### src/rtl/car_pkg.sv
// car_pkg: shared mode, state and move-bit definitions for the motion path.
package car_pkg;
  localparam logic [1:0] MODE_OFF  = 2'd0;
  localparam logic [1:0] MODE_MAN  = 2'd1;
  localparam logic [1:0] MODE_AUTO = 2'd2;
  localparam logic [1:0] MODE_SEMI = 2'd3;
  localparam int MV_FWD   = 3;
  localparam int MV_BWD   = 2;
  localparam int MV_LEFT  = 1;
  localparam int MV_RIGHT = 0;
  typedef enum logic [2:0] {
    ST_IDLE    = 3'd0,
    ST_SWITCH  = 3'd1,
    ST_RUN     = 3'd2,
    ST_DEAD    = 3'd3,
    ST_BARRIER = 3'd4
  } state_t;
  function automatic logic [3:0] sanitize_move(input logic [3:0] m);
    logic [3:0] s;
    s = m;
    if (m[MV_FWD] && m[MV_BWD]) begin
      s[MV_FWD] = 1'b0;
      s[MV_BWD] = 1'b0;
    end
    if (m[MV_LEFT] && m[MV_RIGHT]) begin
      s[MV_LEFT]  = 1'b0;
      s[MV_RIGHT] = 1'b0;
    end
    return s;
  endfunction
  function automatic logic [1:0] sanitize_bar(input logic [1:0] b);
    return (&b) ? 2'b00 : b;
  endfunction
endpackage

### src/rtl/motion_arbiter_if.sv
// motion_arbiter_if: mode-generator requests in, device commands and debug state out.
interface motion_arbiter_if;
  logic [1:0] mode;
  logic [3:0] man_move;
  logic [3:0] semi_move;
  logic [3:0] auto_move;
  logic [1:0] man_barrier;
  logic [1:0] auto_barrier;
  logic [3:0] move_signal;
  logic       place_barrier;
  logic       destroy_barrier;
  logic [2:0] state_out;
  modport master (
    output mode, man_move, semi_move, auto_move, man_barrier, auto_barrier,
    input  move_signal, place_barrier, destroy_barrier, state_out
  );
  modport slave (
    input  mode, man_move, semi_move, auto_move, man_barrier, auto_barrier,
    output move_signal, place_barrier, destroy_barrier, state_out
  );
endinterface

### src/rtl/hold_timer.sv
// hold_timer: loadable saturating down-counter; done flags the last cycle of a hold (count of 1).
module hold_timer #(
  parameter int CNT_W = 3
) (
  input  logic             clk,
  input  logic             rst_n,
  input  logic             load,
  input  logic             en,
  input  logic [CNT_W-1:0] load_val,
  output logic             done
);
  logic [CNT_W-1:0] cnt;
  always_ff @(posedge clk or negedge rst_n)
    if (!rst_n) cnt <= '0;
    else if (load) cnt <= load_val;
    else if (en && cnt != '0) cnt <= cnt - 1'b1;
  assign done = (cnt == CNT_W'(1));
endmodule

### src/rtl/motion_arbiter.sv
// motion_arbiter: selects the active mode's motion request, inserts stop intervals on
// mode switches and reversals, and issues barrier commands as fixed pulses while stopped.
module motion_arbiter
  import car_pkg::*;
#(
  parameter int DEAD_TIME     = 4,
  parameter int BARRIER_PULSE = 3,
  parameter int CNT_W         = 3
) (
  input logic           clk,
  input logic           reset,
  motion_arbiter_if.slave bus
);
  state_t           state, state_d;
  logic [1:0]       mode_q, bar_q, sel_bar, san_bar, ev;
  logic [3:0]       sel_move, san_move, move_q, move_d;
  logic             place_q, destroy_q, place_d, destroy_d;
  logic             load, en, done, rev;
  logic [CNT_W-1:0] load_val;
  always_comb begin
    sel_move = (mode_q == MODE_MAN)  ? bus.man_move  :
               (mode_q == MODE_AUTO) ? bus.auto_move :
               (mode_q == MODE_SEMI) ? bus.semi_move : 4'b0000;
    sel_bar  = (mode_q == MODE_MAN)  ? bus.man_barrier  :
               (mode_q == MODE_AUTO) ? bus.auto_barrier : 2'b00;
  end
  assign san_move = sanitize_move(sel_move);
  assign san_bar  = sanitize_bar(sel_bar);
  // bar_q follows the request every cycle, so a level held through a stop never fires later
  assign ev       = san_bar & ~bar_q;
  assign rev      = (move_q[MV_FWD] & san_move[MV_BWD]) | (move_q[MV_BWD] & san_move[MV_FWD]);
  assign en       = (state == ST_SWITCH) || (state == ST_DEAD) || (state == ST_BARRIER);
  hold_timer #(.CNT_W(CNT_W)) u_timer (
    .clk     (clk),
    .rst_n   (reset),
    .load    (load),
    .en      (en),
    .load_val(load_val),
    .done    (done)
  );
  always_ff @(posedge clk or negedge reset)
    if (!reset) state <= ST_IDLE;
    else state <= state_d;
  always_comb begin
    state_d  = state;
    load     = 1'b0;
    load_val = CNT_W'(DEAD_TIME);
    if (bus.mode == MODE_OFF) state_d = ST_IDLE;
    else if (state == ST_IDLE || bus.mode != mode_q) begin
      state_d = ST_SWITCH;
      load    = 1'b1;
    end else
      case (state)
        ST_SWITCH: state_d = done ? ST_RUN : ST_SWITCH;
        ST_RUN:
          if (ev != 2'b00) begin
            state_d  = ST_BARRIER;
            load     = 1'b1;
            load_val = CNT_W'(BARRIER_PULSE);
          end else if (rev) begin
            state_d = ST_DEAD;
            load    = 1'b1;
          end
        ST_DEAD, ST_BARRIER: state_d = done ? ST_RUN : state;
        default: state_d = ST_IDLE;
      endcase
  end
  // SWITCH hands over with one idle RUN cycle; DEAD/BARRIER exits drive the live request at once
  always_comb begin
    move_d    = (state_d == ST_RUN && state != ST_SWITCH) ? san_move : 4'b0000;
    place_d   = (state_d == ST_BARRIER) && ((state == ST_BARRIER) ? place_q : ev[1]);
    destroy_d = (state_d == ST_BARRIER) && ((state == ST_BARRIER) ? destroy_q : ev[0]);
  end
  always_ff @(posedge clk or negedge reset)
    if (!reset) begin
      mode_q    <= MODE_OFF;
      bar_q     <= 2'b00;
      move_q    <= 4'b0000;
      place_q   <= 1'b0;
      destroy_q <= 1'b0;
    end else begin
      mode_q    <= bus.mode;
      bar_q     <= san_bar;
      move_q    <= move_d;
      place_q   <= place_d;
      destroy_q <= destroy_d;
    end
  assign bus.move_signal     = move_q;
  assign bus.place_barrier   = place_q;
  assign bus.destroy_barrier = destroy_q;
  assign bus.state_out       = state;
endmodule

### src/flat_wrapper.sv
// flat-port wrapper written by rule: the top's interface ports become plain ports
module motion_arbiter_flat import car_pkg::*;
#(
  parameter int DEAD_TIME     = 4,
  parameter int BARRIER_PULSE = 3,
  parameter int CNT_W         = 3
)
  (clk, reset, bus_mode, bus_man_move, bus_semi_move, bus_auto_move, bus_man_barrier, bus_auto_barrier, bus_move_signal, bus_place_barrier, bus_destroy_barrier, bus_state_out);
  motion_arbiter_if bus_i ();
  input logic clk;
  input logic reset;
  input wire logic [$bits(bus_i.mode)-1:0] bus_mode;
  input wire logic [$bits(bus_i.man_move)-1:0] bus_man_move;
  input wire logic [$bits(bus_i.semi_move)-1:0] bus_semi_move;
  input wire logic [$bits(bus_i.auto_move)-1:0] bus_auto_move;
  input wire logic [$bits(bus_i.man_barrier)-1:0] bus_man_barrier;
  input wire logic [$bits(bus_i.auto_barrier)-1:0] bus_auto_barrier;
  output wire logic [$bits(bus_i.move_signal)-1:0] bus_move_signal;
  output wire logic [$bits(bus_i.place_barrier)-1:0] bus_place_barrier;
  output wire logic [$bits(bus_i.destroy_barrier)-1:0] bus_destroy_barrier;
  output wire logic [$bits(bus_i.state_out)-1:0] bus_state_out;
  assign bus_i.mode = bus_mode;
  assign bus_i.man_move = bus_man_move;
  assign bus_i.semi_move = bus_semi_move;
  assign bus_i.auto_move = bus_auto_move;
  assign bus_i.man_barrier = bus_man_barrier;
  assign bus_i.auto_barrier = bus_auto_barrier;
  assign bus_move_signal = bus_i.move_signal;
  assign bus_place_barrier = bus_i.place_barrier;
  assign bus_destroy_barrier = bus_i.destroy_barrier;
  assign bus_state_out = bus_i.state_out;
  motion_arbiter #(.DEAD_TIME(DEAD_TIME), .BARRIER_PULSE(BARRIER_PULSE), .CNT_W(CNT_W)) u_core (.clk(clk), .reset(reset), .bus(bus_i));
endmodule
### config.mk
export PLATFORM = asap7
export DESIGN_NAME = motion_arbiter_flat
export DESIGN_NICKNAME = d
export VERILOG_FILES = /design/src/rtl/car_pkg.sv /design/src/rtl/motion_arbiter_if.sv /design/src/rtl/hold_timer.sv /design/src/rtl/motion_arbiter.sv /design/src/flat_wrapper.sv
export SDC_FILE = /design/constraint.sdc
export NUM_CORES = 1
export LEC_CHECK = 0
export BUFFER_PORTS_ARGS = -buffer_cell BUFx2_ASAP7_75t_R
export CAP_MARGIN = 20
export CORE_UTILIZATION = 25
export CORNER = BC
export CTS_CLUSTER_SIZE = 40
export DETAILED_ROUTE_END_ITERATION = 8
export MAX_ROUTING_LAYER = M5
export SLEW_MARGIN = 20
export SYNTH_ARGS = -nofsm -noshare
export SYNTH_HDL_FRONTEND = slang
export SYNTH_HIERARCHICAL = 1
export SYNTH_MINIMUM_KEEP_SIZE = 0
export SYNTH_SLANG_ARGS = --single-unit
### constraint.sdc
# times in ps, capacitances in fF
create_clock -name clk -period 300 [get_ports clk]
set_input_delay 30 -clock clk [delete_from_list [all_inputs] [get_ports clk]]
set_output_delay 30 -clock clk [all_outputs]
set_load 1 [all_outputs]
==> impl_metrics.prom, run 1 <==
# TYPE chip_impl_metric gauge
chip_impl_metric{name="starting_density",unit="%"} 26.17
chip_impl_info{name="synth_area_leader_cell",value="DFFASRHQNx1_ASAP7_75t_R"} 1
chip_impl_metric{name="synth.yosys.seq_area_share",unit="%"} 36.78
chip_impl_metric{name="transition_time_at_the_pin_with_the_least_slew_margin",unit="ps"} 70.45
chip_impl_info{name="cts_tree",value="built"} 1
chip_impl_metric{name="power.static_leakage",unit="nW"} 10.28
chip_impl_metric{name="timing.final.crit_period",unit="ps"} 265.3
chip_impl_info{name="kind_of_cell_adding_the_most_delay_to_the_critical_path",value="compound AO/OA/AOI/OAI gates"} 1
chip_impl_metric{name="vdd_drop_max",unit="mV"} 1.614
chip_impl_metric{name="vias_per_inst",unit=""} 5.314
chip_impl_info{name="slowest_stage",value="DFFASRHQNx1_ASAP7_75t_R"} 1
chip_impl_metric{name="htreeDepth",unit=""} 1
chip_impl_metric{name="share_of_cells_above_drive_strength_1",unit="%"} 40.94
chip_impl_metric{name="period_share",unit="%"} 88.44
chip_impl_metric{name="m2_routed_length",unit="um"} 135
chip_impl_metric{name="synthesized_instance_count",unit=""} 128
chip_impl_metric{name="finalCoreUtilization",unit="%"} 32.75
chip_impl_info{name="synth_flop_cell",value="DFFASRHQNx1_ASAP7_75t_R"} 1
chip_impl_metric{name="grt_first_pass_wirelength",unit="um"} 519
chip_impl_info{name="timing.critical_path.to",value="u_core/u_timer/cnt[1]"} 1
chip_impl_metric{name="synth.avg_cell_area",unit="sq um"} 0.1288
chip_impl_metric{name="m4_routed_length",unit="um"} 18
chip_impl_info{name="rsz0062_at_grt",value="false"} 1
chip_impl_info{name="worstPathCellList",value="INVx5, AND2x4, AO33x2, AO32x1, OA31x2, INVx4, AND5x1, AO221x2"} 1
chip_impl_metric{name="synthesis.area",unit="sq um"} 16.49
chip_impl_metric{name="vias",unit=""} 1217
chip_impl_metric{name="instances_no_fill",unit=""} 229
chip_impl_metric{name="n_antenna_cell",unit=""} 0
chip_impl_metric{name="synth_warnings",unit=""} 34
chip_impl_metric{name="clkSlewWorstSetupHoldPaths",unit="ps"} 20
chip_impl_metric{name="critical_path.max_stage_delay",unit="ps"} 72
chip_impl_metric{name="route.m3.wl",unit="um"} 143
chip_impl_metric{name="groute.layer.m3.usage",unit="%"} 7.623
chip_impl_metric{name="drt_iter0_drc",unit=""} 12
chip_impl_metric{name="grt_use_m4",unit="%"} 1.176
chip_impl_metric{name="setup_viol_count_final",unit=""} 0
chip_impl_metric{name="ctsResizeCount",unit=""} 0
chip_impl_metric{name="path_buf_inv",unit=""} 2
chip_impl_info{name="grt_busiest_layer",value="M2"} 1
chip_impl_info{name="worst_min_delay_path_class",value="primary input to asynchronous set/reset pin"} 1
chip_impl_metric{name="placed_cells_incl_taps",unit=""} 224
chip_impl_metric{name="synthDominantCellAreaShare",unit="%"} 36.78
chip_impl_metric{name="yosys.cell_types.count",unit=""} 31
chip_impl_metric{name="design.die.area",unit="sq um"} 102.4
chip_impl_metric{name="critPathMaxFanout",unit=""} 10
chip_impl_metric{name="pwr_density_cell",unit="mW/mm^2"} 7394
chip_impl_metric{name="reg2reg_slack",unit="ps"} 35
chip_impl_metric{name="grtUsagem2",unit="%"} 9.158
chip_impl_metric{name="gp_routability_congestion",unit=""} 0.5202
chip_impl_info{name="r2r_end",value="u_core/u_timer/cnt[1]"} 1
chip_impl_metric{name="number_of_buffers_inserted_by_post_cts_setup_repair",unit=""} 0
chip_impl_info{name="worst-setup-path-type",value="flip-flop to flip-flop"} 1
chip_impl_metric{name="detail_route.wirelength",unit="um"} 307
chip_impl_metric{name="hold_viol_final",unit=""} 0
chip_impl_metric{name="max_slew_margin",unit="%"} 77.98
chip_impl_metric{name="synthArstFlopShare",unit="%"} 100.0
chip_impl_metric{name="worst-endpoint-required",unit="ps"} 319
chip_impl_info{name="setup.worst_path.start",value="u_core/mode_q[1]"} 1
chip_impl_metric{name="detail_route.drc_violations",unit=""} 0
chip_impl_metric{name="max_cap_viol_count",unit=""} 0
chip_impl_metric{name="cp_depth",unit=""} 8
chip_impl_info{name="root_buffer",value="BUFx2_ASAP7_75t_R"} 1
chip_impl_metric{name="grt-ovfl-total",unit=""} 0
chip_impl_metric{name="cts.sinks",unit=""} 16
chip_impl_info{name="r2r-start",value="u_core/mode_q[1]"} 1
chip_impl_metric{name="r2r_cells",unit=""} 8
chip_impl_metric{name="first_pass_iteration_count_of_the_detailed_router",unit=""} 2
chip_impl_metric{name="endpoint_arrival_time_on_the_critical_path",unit="ps"} 284
chip_impl_metric{name="hpwl",unit="um"} 258.6
chip_impl_metric{name="floorplan.core_area",unit="sq um"} 63.00
chip_impl_info{name="outcome",value="complete, no violations"} 1
chip_impl_metric{name="grt_pass1_vias",unit=""} 1187
chip_impl_info{name="synth.top_cells.by_area",value="DFFASRHQNx1_ASAP7_75t_R 37%, OA211x2_ASAP7_75t_R 6.4%, INVx1_ASAP7_75t_R 6.1%"} 1
chip_impl_metric{name="place.port_buffers",unit=""} 28
chip_impl_metric{name="dieWidth",unit="um"} 10.12
chip_impl_metric{name="post-layout-total-power",unit="mW"} 0.1525
chip_impl_info{name="worstSetupEndpointType",value="flip-flop"} 1
chip_impl_metric{name="fmaxAchievable",unit="MHz"} 3769
chip_impl_metric{name="drt-wirelength-per-cell",unit="um"} 1.341
chip_impl_metric{name="numCtsBuffers",unit=""} 3
chip_impl_metric{name="pin_count_of_the_biggest_net_entering_global_routing",unit=""} 17
chip_impl_metric{name="die_h",unit="um"} 10.12
chip_impl_metric{name="buffer_depth_of_the_longest_clock_path",unit=""} 2
chip_impl_metric{name="number_of_synthesized_register_bits",unit=""} 16
chip_impl_metric{name="maxSlewViolCount",unit=""} 0
chip_impl_metric{name="global_route.usage.total",unit="%"} 5.122
chip_impl_metric{name="detail-route-antenna-nets",unit=""} 0
chip_impl_metric{name="boundaryPins",unit=""} 29
chip_impl_metric{name="fin_setup_tns",unit="ps"} 0
chip_impl_metric{name="insertion_delay",unit="ps"} 32
chip_impl_metric{name="layout-area-overhead-vs-synth",unit="%"} 25.11
chip_impl_metric{name="clock_skew",unit="ps"} 2.105
chip_impl_info{name="crit_path_start_kind",value="flip-flop"} 1
chip_impl_metric{name="core.rowCount",unit=""} 29
chip_impl_metric{name="final_nets",unit=""} 193
routing by layer:
metal / vias up / part of all wire, %
M2: 648 / 44
M5: 0 / 3.3
M1: 510 / -
M4: 11 / 5.9
M6: 0 / 0
M3: 48 / 47
M7: - / 0
area by class of cell:
cell class / instances / area [sq um]
fillers: 324 / 42.37
multi-input cells: 79 / 8.413
flip-flops and latches: 16 / 6.065
repair buffers: 31 / 2.274
well taps: 58 / 1.691
inverters: 26 / 1.268
tie cells: 16 / 0.6998
clock buffers: 3 / 0.2187
worst min path at each step:
stage	start	end	slack, ps
6_report	reset	u_core/bus.state_out[2]	2
5_1_grt	reset	u_core/bus.place_barrier	2
4_1_cts	reset	u_core/bus.place_barrier	2
3_5_place_dp	bus_mode[1]	u_core/mode_q[1]	35
3_3_place_gp	bus_mode[1]	u_core/mode_q[1]	35
2_1_floorplan	reset	u_core/bar_q[0]	13
layout by cell type, fill, tap and decap left out:
| cell | netlist | layout |
|---|---|---|
| BUFx2_ASAP7_75t_R | 1 | 33 |
| INVx1_ASAP7_75t_R | 23 | 23 |
| DFFASRHQNx1_ASAP7_75t_R | 16 | 16 |
| TIEHIx1_ASAP7_75t_R | 2 | 16 |
| AND2x2_ASAP7_75t_R | 11 | 11 |
| OA211x2_ASAP7_75t_R | 9 | 9 |
| AND3x1_ASAP7_75t_R | 7 | 7 |
| AO21x1_ASAP7_75t_R | 6 | 6 |
| OR3x1_ASAP7_75t_R | 6 | 6 |
| NOR2x1_ASAP7_75t_R | 4 | 4 |
| AOI22x1_ASAP7_75t_R | 4 | 4 |
| OAI21x1_ASAP7_75t_R | 4 | 4 |
| AND4x1_ASAP7_75t_R | 4 | 4 |
| NAND2x1_ASAP7_75t_R | 3 | 3 |
| AOI21x1_ASAP7_75t_R | 3 | 3 |
| OR2x2_ASAP7_75t_R | 3 | 3 |
| OA21x2_ASAP7_75t_R | 3 | 3 |
| AO33x2_ASAP7_75t_R | 2 | 2 |
| XNOR2x2_ASAP7_75t_R | 2 | 2 |
| INVx5_ASAP7_75t_R | 1 | 1 |
| AND2x4_ASAP7_75t_R | 1 | 1 |
| INVx3_ASAP7_75t_R | 1 | 1 |
| OR4x1_ASAP7_75t_R | 1 | 1 |
| AO221x1_ASAP7_75t_R | 1 | 1 |
| AO32x1_ASAP7_75t_R | 1 | 1 |
| AO22x1_ASAP7_75t_R | 1 | 1 |
| OA31x2_ASAP7_75t_R | 1 | 1 |
| BUFx3_ASAP7_75t_R | 0 | 1 |
| INVx4_ASAP7_75t_R | 1 | 1 |
| AND5x1_ASAP7_75t_R | 1 | 1 |
| AO221x2_ASAP7_75t_R | 1 | 1 |
power by group:
group | internal, mW | total, mW | switching [mW]
logic | 0.0253 | 0.0508 | 0.0255
clock network | 0.0137 | 0.0381 | 0.0244
registers | 0.0571 | 0.0637 | 0.00655
total | 0.0961 | 0.153 | 0.0564
through the flow:
step	hold WS, ps	cell area (sq um)	setup WS [ps]
after floorplan	13.10	17.10	56.59
final	2.177	20.63	34.68
after global routing	1.993	20.63	29.30
after global placement	34.91	20.27	40.07
after detailed placement	35.07	20.27	38.76
after CTS	2.220	20.63	35.55
worst reg2reg max path, delay by kind of cell, from the launching register on:
family | cells | stage delay [ps]
compound gates | 4 | 110
buf+inv | 2 | 23
simple gates | 2 | 48
flops | 1 | 72
kinds of logic after synthesis:
kind of cell	synth area share, %
xor gates and xnor gates	1.945
buffers and inverters	11.67
AOI/OAI and AO/OA	26.35
DFF	36.78
and+or+nand+nor	22.72
other	0.5305
state kept, by name (all words and copies together) (netlist names):
name,flops
u_core/u_timer/cnt,3
u_core/bar_q,2
u_core/bus.destroy_barrier,1
u_core/bus.state_out,3
u_core/mode_q,2
u_core/bus.place_barrier,1
u_core/bus.move_signal,4
cell usage after synthesis (2+ instances only):
cell type	instances
AO33x2_ASAP7_75t_R	2
XNOR2x2_ASAP7_75t_R	2
DFFASRHQNx1_ASAP7_75t_R	16
AND3x1_ASAP7_75t_R	7
OR2x2_ASAP7_75t_R	3
AO21x1_ASAP7_75t_R	6
TIEHIx1_ASAP7_75t_R	2
AND4x1_ASAP7_75t_R	4
NAND2x1_ASAP7_75t_R	3
OAI21x1_ASAP7_75t_R	4
AOI21x1_ASAP7_75t_R	3
BUFx6f_ASAP7_75t_R	4
OA21x2_ASAP7_75t_R	3
OR3x1_ASAP7_75t_R	6
AOI22x1_ASAP7_75t_R	4
NOR2x1_ASAP7_75t_R	4
OA211x2_ASAP7_75t_R	9
AND2x2_ASAP7_75t_R	11
INVx1_ASAP7_75t_R	23
what timing repair did:
action                                 in CTS  in global routing
hold buffers                                2                  0
endpoints found under the hold margin       2                  0
setup endpoints to repair                   0                  0
No activity file was read; power rests on OpenSTA's default activity.
==> inputs of run 2 (changes only) <==
--- a/config.mk
+++ b/config.mk
@@ -11,6 +11,7 @@
 export CORNER = BC
 export CTS_CLUSTER_SIZE = 40
 export DETAILED_ROUTE_END_ITERATION = 8
+export HOLD_SLACK_MARGIN = 10.0
 export MAX_ROUTING_LAYER = M5
 export SLEW_MARGIN = 20
 export SYNTH_ARGS = -nofsm -noshare
==> run 2 against run 1 <==
Highest routed layer unchanged. Worst hold slack better by 9.8 ps. Die area did not move. Critical endpoint unchanged. Critical path depth unchanged.
==> impl_metrics.prom, run 2 (synthesis results as in run 1) <==
# TYPE chip_impl_metric gauge
chip_impl_info{name="outcome",value="complete, no violations"} 1
chip_impl_metric{name="maxSlewViolCount",unit=""} 0
chip_impl_metric{name="critical_path.max_stage_delay",unit="ps"} 72
chip_impl_metric{name="share_of_cells_above_drive_strength_1",unit="%"} 41.62
chip_impl_info{name="worst_hold_startpoint",value="bus_mode[0]"} 1
chip_impl_metric{name="path_buf_inv",unit=""} 2
chip_impl_metric{name="transition_time_at_the_pin_with_the_least_slew_margin",unit="ps"} 72.39
chip_impl_metric{name="htreeDepth",unit=""} 1
chip_impl_info{name="worst-setup-path-type",value="flip-flop to flip-flop"} 1
chip_impl_metric{name="buffer_depth_of_the_longest_clock_path",unit=""} 2
chip_impl_metric{name="number_of_buffers_inserted_by_post_cts_setup_repair",unit=""} 0
chip_impl_metric{name="vdd_drop_max",unit="mV"} 1.621
chip_impl_metric{name="design.die.area",unit="sq um"} 102.4
chip_impl_metric{name="fillers",unit=""} 324
chip_impl_info{name="worstPathCellList",value="INVx5, AND2x4, AO33x2, AO32x1, OA31x2, INVx4, AND5x1, AO221x2"} 1
chip_impl_metric{name="postCtsHoldBufs",unit=""} 4
chip_impl_metric{name="grt_pass1_vias",unit=""} 1205
chip_impl_info{name="kind_of_cell_adding_the_most_delay_to_the_critical_path",value="compound AO/OA/AOI/OAI gates"} 1
chip_impl_metric{name="grt-ovfl-total",unit=""} 0
chip_impl_metric{name="vias_per_inst",unit=""} 5.264
chip_impl_metric{name="hold_viol_final",unit=""} 0
chip_impl_metric{name="worst-endpoint-required",unit="ps"} 319
chip_impl_metric{name="die_h",unit="um"} 10.12
chip_impl_metric{name="max_slew_margin",unit="%"} 77.38
chip_impl_metric{name="ctsResizeCount",unit=""} 0
chip_impl_info{name="cts_tree",value="built"} 1
chip_impl_metric{name="fin_setup_tns",unit="ps"} 0
chip_impl_metric{name="layout-area-overhead-vs-synth",unit="%"} 25.99
chip_impl_metric{name="n_antenna_cell",unit=""} 0
chip_impl_metric{name="gp_routability_congestion",unit=""} 0.5202
chip_impl_metric{name="cts.sinks",unit=""} 16
chip_impl_info{name="setup.worst_path.start",value="u_core/mode_q[1]"} 1
chip_impl_metric{name="grt_first_pass_wirelength",unit="um"} 526
chip_impl_metric{name="vias",unit=""} 1216
chip_impl_metric{name="detail_route.drc_violations",unit=""} 0
chip_impl_metric{name="critPathMaxFanout",unit=""} 10
chip_impl_info{name="mostFrequentLayoutCell",value="BUFx2_ASAP7_75t_R"} 1
chip_impl_metric{name="boundaryPins",unit=""} 29
chip_impl_metric{name="pwr_density_cell",unit="mW/mm^2"} 7382
chip_impl_metric{name="hpwl",unit="um"} 258.6
chip_impl_metric{name="clock_skew",unit="ps"} 2.263
chip_impl_metric{name="core.rowCount",unit=""} 29
chip_impl_info{name="r2r-start",value="u_core/mode_q[1]"} 1
chip_impl_metric{name="place.port_buffers",unit=""} 28
chip_impl_info{name="commonest_non_fill_non_tap_cells_in_the_layout",value="35 x BUFx2_ASAP7_75t_R, 23 x INVx1_ASAP7_75t_R, 16 x DFFASRHQNx1_ASAP7_75t_R, 16 x TIEHIx1_ASAP7_75t_R, 11 x AND2x2_ASAP7_75t_R"} 1
chip_impl_metric{name="drt_iter0_drc",unit=""} 23
chip_impl_metric{name="detail_route.wirelength",unit="um"} 312
chip_impl_metric{name="starting_density",unit="%"} 26.17
chip_impl_metric{name="period_share",unit="%"} 89.09
chip_impl_info{name="root_buffer",value="BUFx2_ASAP7_75t_R"} 1
chip_impl_metric{name="max_cap_viol_count",unit=""} 0
chip_impl_info{name="worst_min_delay_path_class",value="primary input to flip-flop"} 1
chip_impl_metric{name="endpoint_arrival_time_on_the_critical_path",unit="ps"} 286
chip_impl_metric{name="power.static_leakage",unit="nW"} 10.37
chip_impl_info{name="crit_path_start_kind",value="flip-flop"} 1
chip_impl_metric{name="clkSlewWorstSetupHoldPaths",unit="ps"} 21
chip_impl_metric{name="detail-route-antenna-nets",unit=""} 0
chip_impl_metric{name="global_route.usage.total",unit="%"} 5.187
chip_impl_info{name="rsz0062_at_grt",value="false"} 1
chip_impl_metric{name="fmaxAchievable",unit="MHz"} 3742
chip_impl_metric{name="insertion_delay",unit="ps"} 32
chip_impl_metric{name="pin_count_of_the_biggest_net_entering_global_routing",unit=""} 17
chip_impl_metric{name="setup_viol_count_final",unit=""} 0
chip_impl_info{name="slowest_stage",value="DFFASRHQNx1_ASAP7_75t_R"} 1
chip_impl_metric{name="drt-wirelength-per-cell",unit="um"} 1.351
chip_impl_metric{name="final_nets",unit=""} 195
chip_impl_metric{name="dieWidth",unit="um"} 10.12
chip_impl_metric{name="timing.final.crit_period",unit="ps"} 267.3
chip_impl_metric{name="finalCoreUtilization",unit="%"} 32.98
chip_impl_info{name="worstSetupEndpointType",value="flip-flop"} 1
chip_impl_metric{name="numCtsBuffers",unit=""} 3
chip_impl_metric{name="largest_reg_flops",unit=""} 4
chip_impl_metric{name="first_pass_iteration_count_of_the_detailed_router",unit=""} 2
chip_impl_metric{name="floorplan.core_area",unit="sq um"} 63.00
[run 2: path summary, 6_finish.rpt]
| check | end | cells after the start | slack (ps) |
|---|---|---|---|
| max | u_core/u_timer/cnt[1] | 8 | 33 |
| min | u_core/mode_q[0] | 2 | 12 |
| max reg2reg | u_core/u_timer/cnt[1] | 8 | 33 |
| min reg2reg | u_core/u_timer/cnt[2] | 2 | 55 |
| max in group asynchronous | u_core/bus.move_signal[2] | 2 | 276 |
| min in group asynchronous | u_core/bus.state_out[2] | 2 | 14 |
[run 2: final cells by class]
class | instances | area [sq um] | area share [%]
flip-flops and latches | 16 | 6.065 | 29.19
inverters | 26 | 1.268 | 6.105
repair buffers | 33 | 2.420 | 11.65
clock buffers | 3 | 0.2187 | 1.053
multi-input cells | 79 | 8.413 | 40.49
well taps | 58 | 1.691 | 8.140
tie cells | 16 | 0.6998 | 3.368
[run 2: per-layer routing]
metal  share of wire, %  wire length (um)  vias to the layer above  track usage (%)
M7                    0                 0                        -                -
M2                   44               136                      643            9.194
M3                   47               147                       48            7.810
M5                  3.2                10                        0            1.183
M1                    -                 -                      514                -
M4                  5.8                18                       11            1.176
M6                    0                 0                        0                -
[run 2: metrics by stage]
stage                     setup WS [ps]  instances  hold slack [ps]  area, sq um  power (mW)
after detailed placement          38.76        224            35.07        20.27      0.1156
final                             32.74        231            12.02        20.78      0.1534
after CTS                         35.55        231            11.56        20.78      0.1544
after floorplan                   56.59        142            13.10        17.10      0.1058
after global placement            40.07        224            34.91        20.27      0.1155
after global routing              28.33        231            10.86        20.78      0.1598
[run 2: where the power goes]
part	leakage [nW]	internal [mW]	switching [mW]
Sequential	1.71	0.0571	0.00658
Clock	0.130	0.0137	0.0246
Combinational	8.53	0.0258	0.0256
==> inputs of run 3 (changes only) <==
==> constraint.sdc (replaced) <==
# times in ps, capacitances in fF
create_clock -name clk -period 310 [get_ports clk]
set_input_delay 31 -clock clk [delete_from_list [all_inputs] [get_ports clk]]
set_output_delay 31 -clock clk [all_outputs]
set_load 1 [all_outputs]
==> run 3 against run 2 <==
Worst setup slack gained 11 ps. Clock power shrank 3%. Via count grew 1.2%. First-iteration DRC count shrank 43%. Die area is the same.
==> impl_metrics.prom, run 3 (synthesis results as in run 1) <==
# TYPE chip_impl_metric gauge
chip_impl_info{name="worst_min_delay_path_class",value="primary input to flip-flop"} 1
chip_impl_metric{name="vias_per_inst",unit=""} 5.329
chip_impl_metric{name="ff_latch_area",unit="sq um"} 6.065
chip_impl_metric{name="place.port_buffers",unit=""} 28
chip_impl_info{name="kind_of_cell_adding_the_most_delay_to_the_critical_path",value="compound AO/OA/AOI/OAI gates"} 1
chip_impl_info{name="r2r_end",value="u_core/u_timer/cnt[1]"} 1
chip_impl_metric{name="clkPwrFrac",unit="%"} 25.0
chip_impl_metric{name="proportion_of_total_power_due_to_net_switching",unit="%"} 37.06
chip_impl_metric{name="critical_path.max_stage_delay",unit="ps"} 72
chip_impl_metric{name="largest_reg_flops",unit=""} 4
chip_impl_metric{name="fmaxAchievable",unit="MHz"} 3759
chip_impl_metric{name="grt-ovfl-total",unit=""} 0
chip_impl_info{name="setup.worst_path.start",value="u_core/mode_q[1]"} 1
chip_impl_metric{name="m4_routed_length",unit="um"} 17
chip_impl_metric{name="core.rowCount",unit=""} 29
chip_impl_metric{name="area_of_the_multi_input_gates",unit="sq um"} 8.413
chip_impl_metric{name="endpoint_arrival_time_on_the_critical_path",unit="ps"} 285
chip_impl_metric{name="design.die.area",unit="sq um"} 102.4
chip_impl_metric{name="comb_power_share",unit="%"} 33.4
chip_impl_metric{name="floorplan.core_area",unit="sq um"} 63.00
chip_impl_info{name="outcome",value="complete, no violations"} 1
chip_impl_metric{name="drt-wirelength-per-cell",unit="um"} 1.351
chip_impl_metric{name="pwr_density_cell",unit="mW/mm^2"} 7144
chip_impl_metric{name="vias",unit=""} 1231
chip_impl_metric{name="pin_count_of_the_biggest_net_entering_global_routing",unit=""} 17
chip_impl_metric{name="finalHoldWorstSlack",unit="ps"} 12.97
chip_impl_metric{name="insertion_delay",unit="ps"} 32
chip_impl_info{name="root_buffer",value="BUFx2_ASAP7_75t_R"} 1
chip_impl_metric{name="path_buf_inv",unit=""} 2
chip_impl_metric{name="grt_first_pass_wirelength",unit="um"} 515
chip_impl_metric{name="first_pass_iteration_count_of_the_detailed_router",unit=""} 2
chip_impl_metric{name="r2r_cells",unit=""} 8
chip_impl_metric{name="setup_viol_count_final",unit=""} 0
chip_impl_info{name="commonest_non_fill_non_tap_cells_in_the_layout",value="35 x BUFx2_ASAP7_75t_R, 23 x INVx1_ASAP7_75t_R, 16 x DFFASRHQNx1_ASAP7_75t_R, 16 x TIEHIx1_ASAP7_75t_R, 11 x AND2x2_ASAP7_75t_R"} 1
chip_impl_metric{name="transition_time_at_the_pin_with_the_least_slew_margin",unit="ps"} 71.09
chip_impl_metric{name="m2_routed_length",unit="um"} 138
chip_impl_info{name="rsz0062_at_grt",value="false"} 1
chip_impl_metric{name="global_route.usage.total",unit="%"} 5.158
chip_impl_metric{name="die_h",unit="um"} 10.12
chip_impl_metric{name="vdd_drop_max",unit="mV"} 1.527
chip_impl_metric{name="sequentialPowerShare",unit="%"} 41.6
chip_impl_metric{name="cts.sinks",unit=""} 16
chip_impl_metric{name="htreeDepth",unit=""} 1
chip_impl_metric{name="cp_depth",unit=""} 8
chip_impl_metric{name="grt_pass1_vias",unit=""} 1179
chip_impl_metric{name="detail_route.wirelength",unit="um"} 312
chip_impl_info{name="slowest_stage",value="DFFASRHQNx1_ASAP7_75t_R"} 1
chip_impl_metric{name="detail_route.drc_violations",unit=""} 0
chip_impl_info{name="worst-setup-path-type",value="flip-flop to flip-flop"} 1
chip_impl_metric{name="route.m3.wl",unit="um"} 146
chip_impl_metric{name="number_of_buffers_inserted_by_post_cts_setup_repair",unit=""} 0
chip_impl_metric{name="p_sw",unit="mW"} 0.05500
chip_impl_metric{name="detail-route-antenna-nets",unit=""} 0
chip_impl_metric{name="hpwl",unit="um"} 259.7
chip_impl_metric{name="maxSlewViolCount",unit=""} 0
chip_impl_metric{name="layout-area-overhead-vs-synth",unit="%"} 25.99
chip_impl_metric{name="share_of_cells_above_drive_strength_1",unit="%"} 41.62
chip_impl_metric{name="numCtsBuffers",unit=""} 3
chip_impl_metric{name="ctsResizeCount",unit=""} 0
chip_impl_metric{name="n_antenna_cell",unit=""} 0
chip_impl_metric{name="final_nets",unit=""} 195
chip_impl_metric{name="period_share",unit="%"} 85.82
chip_impl_metric{name="dieWidth",unit="um"} 10.12
chip_impl_metric{name="clkSlewWorstSetupHoldPaths",unit="ps"} 20
chip_impl_info{name="timing.critical_path.to",value="u_core/u_timer/cnt[1]"} 1
chip_impl_metric{name="clock_skew",unit="ps"} 2.011
chip_impl_metric{name="boundaryPins",unit=""} 29
chip_impl_info{name="mostFrequentLayoutCell",value="BUFx2_ASAP7_75t_R"} 1
chip_impl_metric{name="power.static_leakage",unit="nW"} 10.37
chip_impl_info{name="worstPathCellList",value="INVx5, AND2x4, AO33x2, AO32x1, OA31x2, INVx4, AND5x1, AO221x2"} 1
chip_impl_metric{name="max_slew_margin",unit="%"} 77.78
chip_impl_metric{name="fin_setup_tns",unit="ps"} 0
chip_impl_info{name="cts_tree",value="built"} 1
chip_impl_metric{name="fillers",unit=""} 332
chip_impl_metric{name="buffer_depth_of_the_longest_clock_path",unit=""} 2
chip_impl_metric{name="max_cap_viol_count",unit=""} 0
chip_impl_info{name="worstSetupEndpointType",value="flip-flop"} 1
chip_impl_metric{name="drt_iter0_drc",unit=""} 13
chip_impl_metric{name="reg2reg_slack",unit="ps"} 44
chip_impl_metric{name="timing.final.crit_period",unit="ps"} 266.1
chip_impl_info{name="crit_path_start_kind",value="flip-flop"} 1
chip_impl_metric{name="hold_viol_final",unit=""} 0
chip_impl_metric{name="gp_routability_congestion",unit=""} 0.5203
chip_impl_metric{name="starting_density",unit="%"} 26.17
chip_impl_metric{name="critPathMaxFanout",unit=""} 10
chip_impl_info{name="r2r-start",value="u_core/mode_q[1]"} 1
chip_impl_metric{name="cellInternalPower",unit="mW"} 0.09342
chip_impl_metric{name="worst-endpoint-required",unit="ps"} 329
## run 3: cell counts in the layout (fill, tap and decap cells not counted)
Identical to the previous run, type by type.
## run 3: per-layer routing
| layer | part of all wire (%) | vias up | GRT usage [%] |
|---|---|---|---|
| M7 | 0 | - | - |
| M6 | 0 | 0 | - |
| M5 | 2.9 | 0 | 1.395 |
| M4 | 5.4 | 11 | 0.9327 |
| M3 | 47 | 52 | 7.530 |
| M2 | 44 | 654 | 9.440 |
| M1 | - | 514 | - |
## run 3: what timing repair did
item	4_1_cts	5_1_grt
endpoints found under the hold margin	18	1
setup endpoints to repair	0	0
hold buffers	3	1
## run 3: final cells by class
cell class | instances | share of cell area, %
clock buffers | 3 | 1.053
inverters | 26 | 6.105
multi-input cells | 79 | 40.49
flip-flops and latches | 16 | 29.19
well taps | 58 | 8.140
tie cells | 16 | 3.368
repair buffers | 33 | 11.65
## run 3: power by group through the flow
stage | sequential, mW | combinational [mW] | clock, mW
floorplan | 0.0614 | 0.0410 | 0
global placement | 0.0632 | 0.0486 | 0
detailed placement | 0.0632 | 0.0487 | 0
CTS | 0.0616 | 0.0496 | 0.0381
global route | 0.0620 | 0.0522 | 0.0402
finish | 0.0617 | 0.0496 | 0.0371
## run 3: worst min path at each step
stage | start | to | slack (ps) | cells after the start
floorplan | reset | u_core/bar_q[0] | 14 | 0
global placement | bus_mode[1] | u_core/mode_q[1] | 36 | 1
detailed placement | bus_mode[1] | u_core/mode_q[1] | 36 | 1
CTS | bus_mode[1] | u_core/mode_q[1] | 11 | 2
global route | bus_mode[0] | u_core/mode_q[0] | 12 | 2
finish | bus_mode[0] | u_core/mode_q[0] | 13 | 2
## run 3: through the flow
stage,util (%),area (sq um),power (mW),std cells,setup WS [ps]
floorplan,-,17.10,0.1024,142,66.59
global placement,32.17,20.27,0.1117,224,50.07
detailed placement,32.17,20.27,0.1119,224,47.74
CTS,32.86,20.70,0.1493,230,44.55
global route,32.98,20.78,0.1544,231,39.02
finish,32.98,20.78,0.1484,231,43.94
